==> src/rtl/switch_debounce.sv <==
// ============================================================================
// switch_debounce : N-channel switch synchronizer/debouncer with edge pulses
// Revision 1.0
// ============================================================================
`default_nettype none

module switch_debounce #(
  parameter int N             = 6,
  parameter int STABLE_CYCLES = 4
) (
  input  logic         clk,
  input  logic         rst_n,
  input  logic [N-1:0] sw_in,
  output logic [N-1:0] sw_level,
  output logic [N-1:0] sw_rise,
  output logic [N-1:0] sw_fall,
  output logic [N-1:0] sw_toggle
);

  localparam int                CNT_W   = ($clog2(STABLE_CYCLES) > 1) ? $clog2(STABLE_CYCLES) : 1;
  localparam logic [CNT_W-1:0]  CNT_MAX = CNT_W'(STABLE_CYCLES - 1);

  logic [N-1:0]     sync1;
  logic [N-1:0]     sync2;
  logic [CNT_W-1:0] cnt [N];

  always_ff @(posedge clk or negedge rst_n) begin
    if (!rst_n) begin
      sync1     <= '0;
      sync2     <= '0;
      sw_level  <= '0;
      sw_rise   <= '0;
      sw_fall   <= '0;
      sw_toggle <= '0;
      for (int i = 0; i < N; i++) begin
        cnt[i] <= '0;
      end
    end else begin
      sync1 <= sw_in;
      sync2 <= sync1;
      for (int i = 0; i < N; i++) begin
        sw_rise[i] <= 1'b0;
        sw_fall[i] <= 1'b0;
        if (sync2[i] == sw_level[i]) begin
          cnt[i] <= '0;
        end else if (cnt[i] == CNT_MAX) begin
          // Candidate level held long enough: commit it and flag the edge.
          cnt[i]      <= '0;
          sw_level[i] <= sync2[i];
          if (sync2[i]) begin
            sw_rise[i]   <= 1'b1;
            sw_toggle[i] <= ~sw_toggle[i];
          end else begin
            sw_fall[i] <= 1'b1;
          end
        end else begin
          cnt[i] <= cnt[i] + 1'b1;
        end
      end
    end
  end

endmodule

`default_nettype wire
==> config.mk <==
export PLATFORM = asap7
export DESIGN_NAME = switch_debounce
export DESIGN_NICKNAME = d
export VERILOG_FILES = /design/src/rtl/switch_debounce.sv
export SDC_FILE = /design/constraint.sdc
export NUM_CORES = 1
export LEC_CHECK = 0
export ABC_AREA = 1
export BUFFER_PORTS_ARGS = -buffer_cell BUFx2_ASAP7_75t_R
export CAP_MARGIN = 30
export CORE_MARGIN = 1
export CORE_UTILIZATION = 55
export CORNER = TC
export CTS_BUF_LIST = BUFx4_ASAP7_75t_R BUFx8_ASAP7_75t_R
export DETAILED_ROUTE_END_ITERATION = 12
export HOLD_SLACK_MARGIN = 3.0
export PLACE_DENSITY_LB_ADDON = 0.3
export SLEW_MARGIN = 20
export SYNTH_ARGS = -nofsm -noshare
export SYNTH_HDL_FRONTEND = slang
export SYNTH_SLANG_ARGS = --single-unit
==> constraint.sdc <==
# times in ps, capacitances in fF
create_clock -name clk -period 180 [get_ports clk]
set_clock_uncertainty 5 [all_clocks]
set_input_delay 9 -clock clk [delete_from_list [all_inputs] [get_ports clk]]
set_output_delay 9 -clock clk [all_outputs]
set_load 10 [all_outputs]
# Yosys cells after proc, flatten, opt, wreduce, memory -nomap -nowiden

Cells that the tools add are included.

Word-level logic and storage cells: 112
Input port bits: 8
Output and inout port bits: 24
Register bits after elaboration: 48

Equality and inequality tests: 12
Multiplexer cells: 48
Add/sub/neg operators: 6
Reductions and logical operators: 12
Bitwise gates (word level): 12

Operator list:

| operator              | number |
|---|---|
| $mux W1               | 36 |
| $mux W2               | 12 |
| $reduce_and A3 Y1     | 6 |
| $add A2 B1 Y2 const B | 6 |
| $eq A2 B2 Y1 const B  | 6 |
| $not A1 Y1            | 12 |
| $reduce_and A2 Y1     | 6 |
| $eq A1 B1 Y1          | 6 |

# Longest topological paths before layout

Depth after elaboration: 3
Mapped depth: 4
Mapped depth without buffers: 4

# Least setup slack after synthesis

Ideal clock, no wire load.

Path kind: reg-to-reg
Start: register sw_toggle[0]
End: register sw_toggle[0]
Cell stages (with the launch flop): 4
Data required time: 149.7 ps
Clock period less this slack: 188.1 ps
Data arrival time: 157.8 ps
Path slack: -8.1 ps
Path through: DFFASRHQNx1 > INVx1 > OAI21x1 > NAND2x1

Longest elaborated chain between the ends: 1

RTL lines:

| item                             | line | source |
|---|---|---|
| start: declaration               | 17   | `output logic [N-1:0] sw_toggle` |
| start signal: indexed assignment | 52   | `sw_toggle[i] <= ~sw_toggle[i];` |
| $not A1 Y1                       | 52   |  |

No other way between the ends.
A chain may end at the register's enable or synchronous reset.

# Worst setup path in the final report

Start: register sw_level[1]
End: output sw_level[1]

RTL lines:

| item                             | line | source |
|---|---|---|
| start: declaration               | 14   | `output logic [N-1:0] sw_level,` |
| start signal: indexed assignment | 49   | `sw_level[i] <= sync2[i];` |

No word-level cell between the ends.

==> flow_metrics.tcl <==
set metrics [dict create \
    run_status "finished with violations" \
    failed_checks "negative setup slack" \
    cpPeakStageDelay_ps 79 \
    clkSlewWorstSetupHoldPaths_ps 27 \
    wirelength_m2_microns 150 \
    power.share.sequential_pct 31.7 \
    pwr_density_cell_mw_per_mm2 32500 \
    max_slew.worst_pin.slew_ps 208 \
    achievable_clock_frequency_mhz 5280 \
    design.final.nets 333 \
    antenna_cells_inserted 0 \
    cp-end-kind "primary output" \
    final_hold_viols 0 \
    timing.critical_path.slowest_stage_cell "DFFASRHQNx1_ASAP7_75t_R" \
    rsz0062_at_grt "true" \
    min_path_type "in2reg" \
    critical_path.startpoint_type "flop" \
    first_global_vias 1851 \
    worst_slew_margin_rel_pct 35.1 \
    yosys_register_bits 48 \
    setup_viol 8 \
    synth_commonest_cells "DFFASRHQNx1_ASAP7_75t_R (48), INVx1_ASAP7_75t_R (30), NAND2x1_ASAP7_75t_R (18)" \
    detailedPlace.worstSlack_ps 10.1 \
    clockBufferDepth 2 \
    finalHoldWorstSlack_ps 11.6 \
    synth_seq_area_share_pct 59.0 \
    clock_sinks 48 \
    netSwitchingPower_uw 611 \
    post-place-cells 319 \
    timing.final.ws_setup_ps -9.23 \
    place_congestion 0.527 \
    yosys_most_used_dff "DFFASRHQNx1_ASAP7_75t_R" \
    starting_density_pct 56.8 \
    global_route.overflow_total 0 \
    layoutNonFillerInstCount 380 \
    synth.lib_cells_used.distinct 15 \
    clock_latency_ps 57 \
    drt-pass1-iter-count 4 \
    shortest_clock_period_the_worst_path_allows_after_layout_ps 189 \
    power.leakage_uw 0.0319 \
    worstHoldStart "sw_in[2]" \
    yosys-top-cells-area "DFFASRHQNx1_ASAP7_75t_R (59%), NAND2x2_ASAP7_75t_R (5.7%), NOR2x2_ASAP7_75t_R (5.7%)" \
    timing.critical_path.required_ps 166 \
    crit_path_cell_trace "INVx5 -> BUFx12f" \
    synth-warning-count 1 \
    power_switching_share_pct 42.5 \
    yosys.cell_count.top_type "DFFASRHQNx1_ASAP7_75t_R" \
    portBuffers 31 \
    summed_instance_area_of_the_synthesized_netlist_sq_um 30.8 \
    placeableCoreArea_sq_um 54.3 \
    first_iter_violations 22 \
    netlist_instances 181 \
    clk_root_buffer_cell "BUFx4_ASAP7_75t_R" \
    largest_driver_fanout_on_the_critical_path 2 \
    multi_input_gate_area_sq_um 9.97 \
    htreeDepth 2 \
    postRouteWirelength_microns 459 \
    synthDominantCellAreaShare_pct 59.0 \
    comb_power_share_pct 56.6 \
    drive_gt1_share_pct 48.5 \
    cts_inserted_buffers 5 \
    route.vias.total 1885 \
    syn_to_final_growth_pct 43.5 \
    rr_startpoint "sw_level[1]" \
    final-max-slew-violation-count 0 \
    synth-async-reset-ratio_pct 100 \
    postSynthAreaPerCell_sq_um 0.170 \
    routed-wl-m4_microns 33 \
    worst-endpoint-arrival_ps 175 \
    post-route-period-util_pct 105 \
    grt_first_pass_wirelength_microns 786 \
    layout.area.seq_sq_um 18.2 \
    pin_count_of_the_biggest_net_entering_global_routing 49 \
    m3WireLength_microns 253 \
    cts_tree "built" \
    max-cap-violations 0 \
    std_cell_rows 27 \
    crit_start "sw_level[1]" \
    grtUsageTotal_pct 6.87 \
    synth_top_cell_by_area "DFFASRHQNx1_ASAP7_75t_R" \
    width_of_the_die_microns 9.49 \
    post_drt_via_cell_ratio 4.96 \
    power.clock.fraction_pct 11.7 \
    antenna_viol_nets_final 0 \
    ioPinCount 32 \
    num-fill-cells 221 \
    detail_route.drc_violations 0 \
    ir_worst_vdd_mv 8.15 \
    die-area_sq_um 90.0 \
    die_y_microns 9.49 \
    critPathKind "reg2out" \
    power.internal_uw 828 \
    dp_hpwl_microns 291 \
    routed_wire_length_per_instance_microns 1.21 \
]
[final timing paths]
path,endpoint,slack (ps),depth (start not counted)
max,sw_level[1],-9,2
min,sync1[2],12,5
max reg2reg,cnt[9],-1,3
min reg2reg,sync2[0],39,1
max in group asynchronous,sw_fall[3],84,5
min in group asynchronous,sw_toggle[1],41,5
[metal layers]
layer	vias up	global-route usage, %	share of wire, %
M1	756	-	-
M2	1027	13.1	33
M3	79	15.0	55
M4	23	2.57	7.2
M5	0	2.74	4.6
M6	0	0	0
M7	-	0	0
[kinds of logic (layout without fill, tap and decap cells)]
logic type,count (synthesis),in the layout,synth area share [%]
buf+inv,48,146,8.51
xor+xnor,6,6,3.40
flops,48,48,59.0
compound gates,12,12,3.97
simple gates,66,66,25.0
other cells,1,48,0.142
[layout by cell type (no fill, tap or decap), types with 8 or more instances in the layout]
cell / count
DFFASRHQNx1_ASAP7_75t_R: 48
TIEHIx1_ASAP7_75t_R: 48
BUFx3_ASAP7_75t_R: 42
BUFx2_ASAP7_75t_R: 34
INVx1_ASAP7_75t_R: 24
INVx2_ASAP7_75t_R: 20
NAND2x1_ASAP7_75t_R: 18
NOR2x2_ASAP7_75t_R: 12
NAND2x2_ASAP7_75t_R: 12
BUFx6f_ASAP7_75t_R: 8
[critical path, delay by kind of cell, from the launching register on]
| kind | cells | cell delay [ps] |
|---|---|---|
| flops | 1 | 79 |
| buf+inv | 2 | 37 |
[repair_timing]
action                                  CTS  global route
setup buffers                            24             2
endpoints found under the hold margin    54             0
hold buffers                             27             0
pin swaps                                 0             5
endpoints found under the setup margin   16            26
gates resized for setup                  46            10
[final cells by class]
type	count	area share, %
repair buffers	90	20.1
inverters	48	6.13
well taps	54	3.56
tie cells	48	4.74
flip-flops and latches	48	41.1
clock inverters	2	0.264
multi-input cells	84	22.5
clock buffers	6	1.55
[registers in the layout, indices dropped and copies added (netlist names)]
register	flops
cnt	12
sw_fall	6
sw_level	6
sw_rise	6
sw_toggle	6
sync1	6
sync2	6
[power by group through the flow]
stage          Clock [uW]  Combinational [uW]  Sequential (uW)
3_3_place_gp            0                 552              484
6_report              168                 815              456
3_5_place_dp            0                 555              488
5_1_grt               179                 841              462
4_1_cts               170                 802              456
2_1_floorplan           0                 450              485
[per-stage QoR]
stage / total power [uW] / cell area (sq um) / setup TNS (ps) / utilization [%]
after floorplan: 936 / 33.0 / 0 / -
after global placement: 1040 / 37.4 / 0 / 68.8
after detailed placement: 1040 / 37.4 / 0 / 68.8
after CTS: 1430 / 43.9 / -34.5 / 80.8
after global routing: 1480 / 44.3 / -101 / 81.5
final: 1440 / 44.3 / -36.5 / 81.5
No activity file was read; power rests on OpenSTA's default activity.
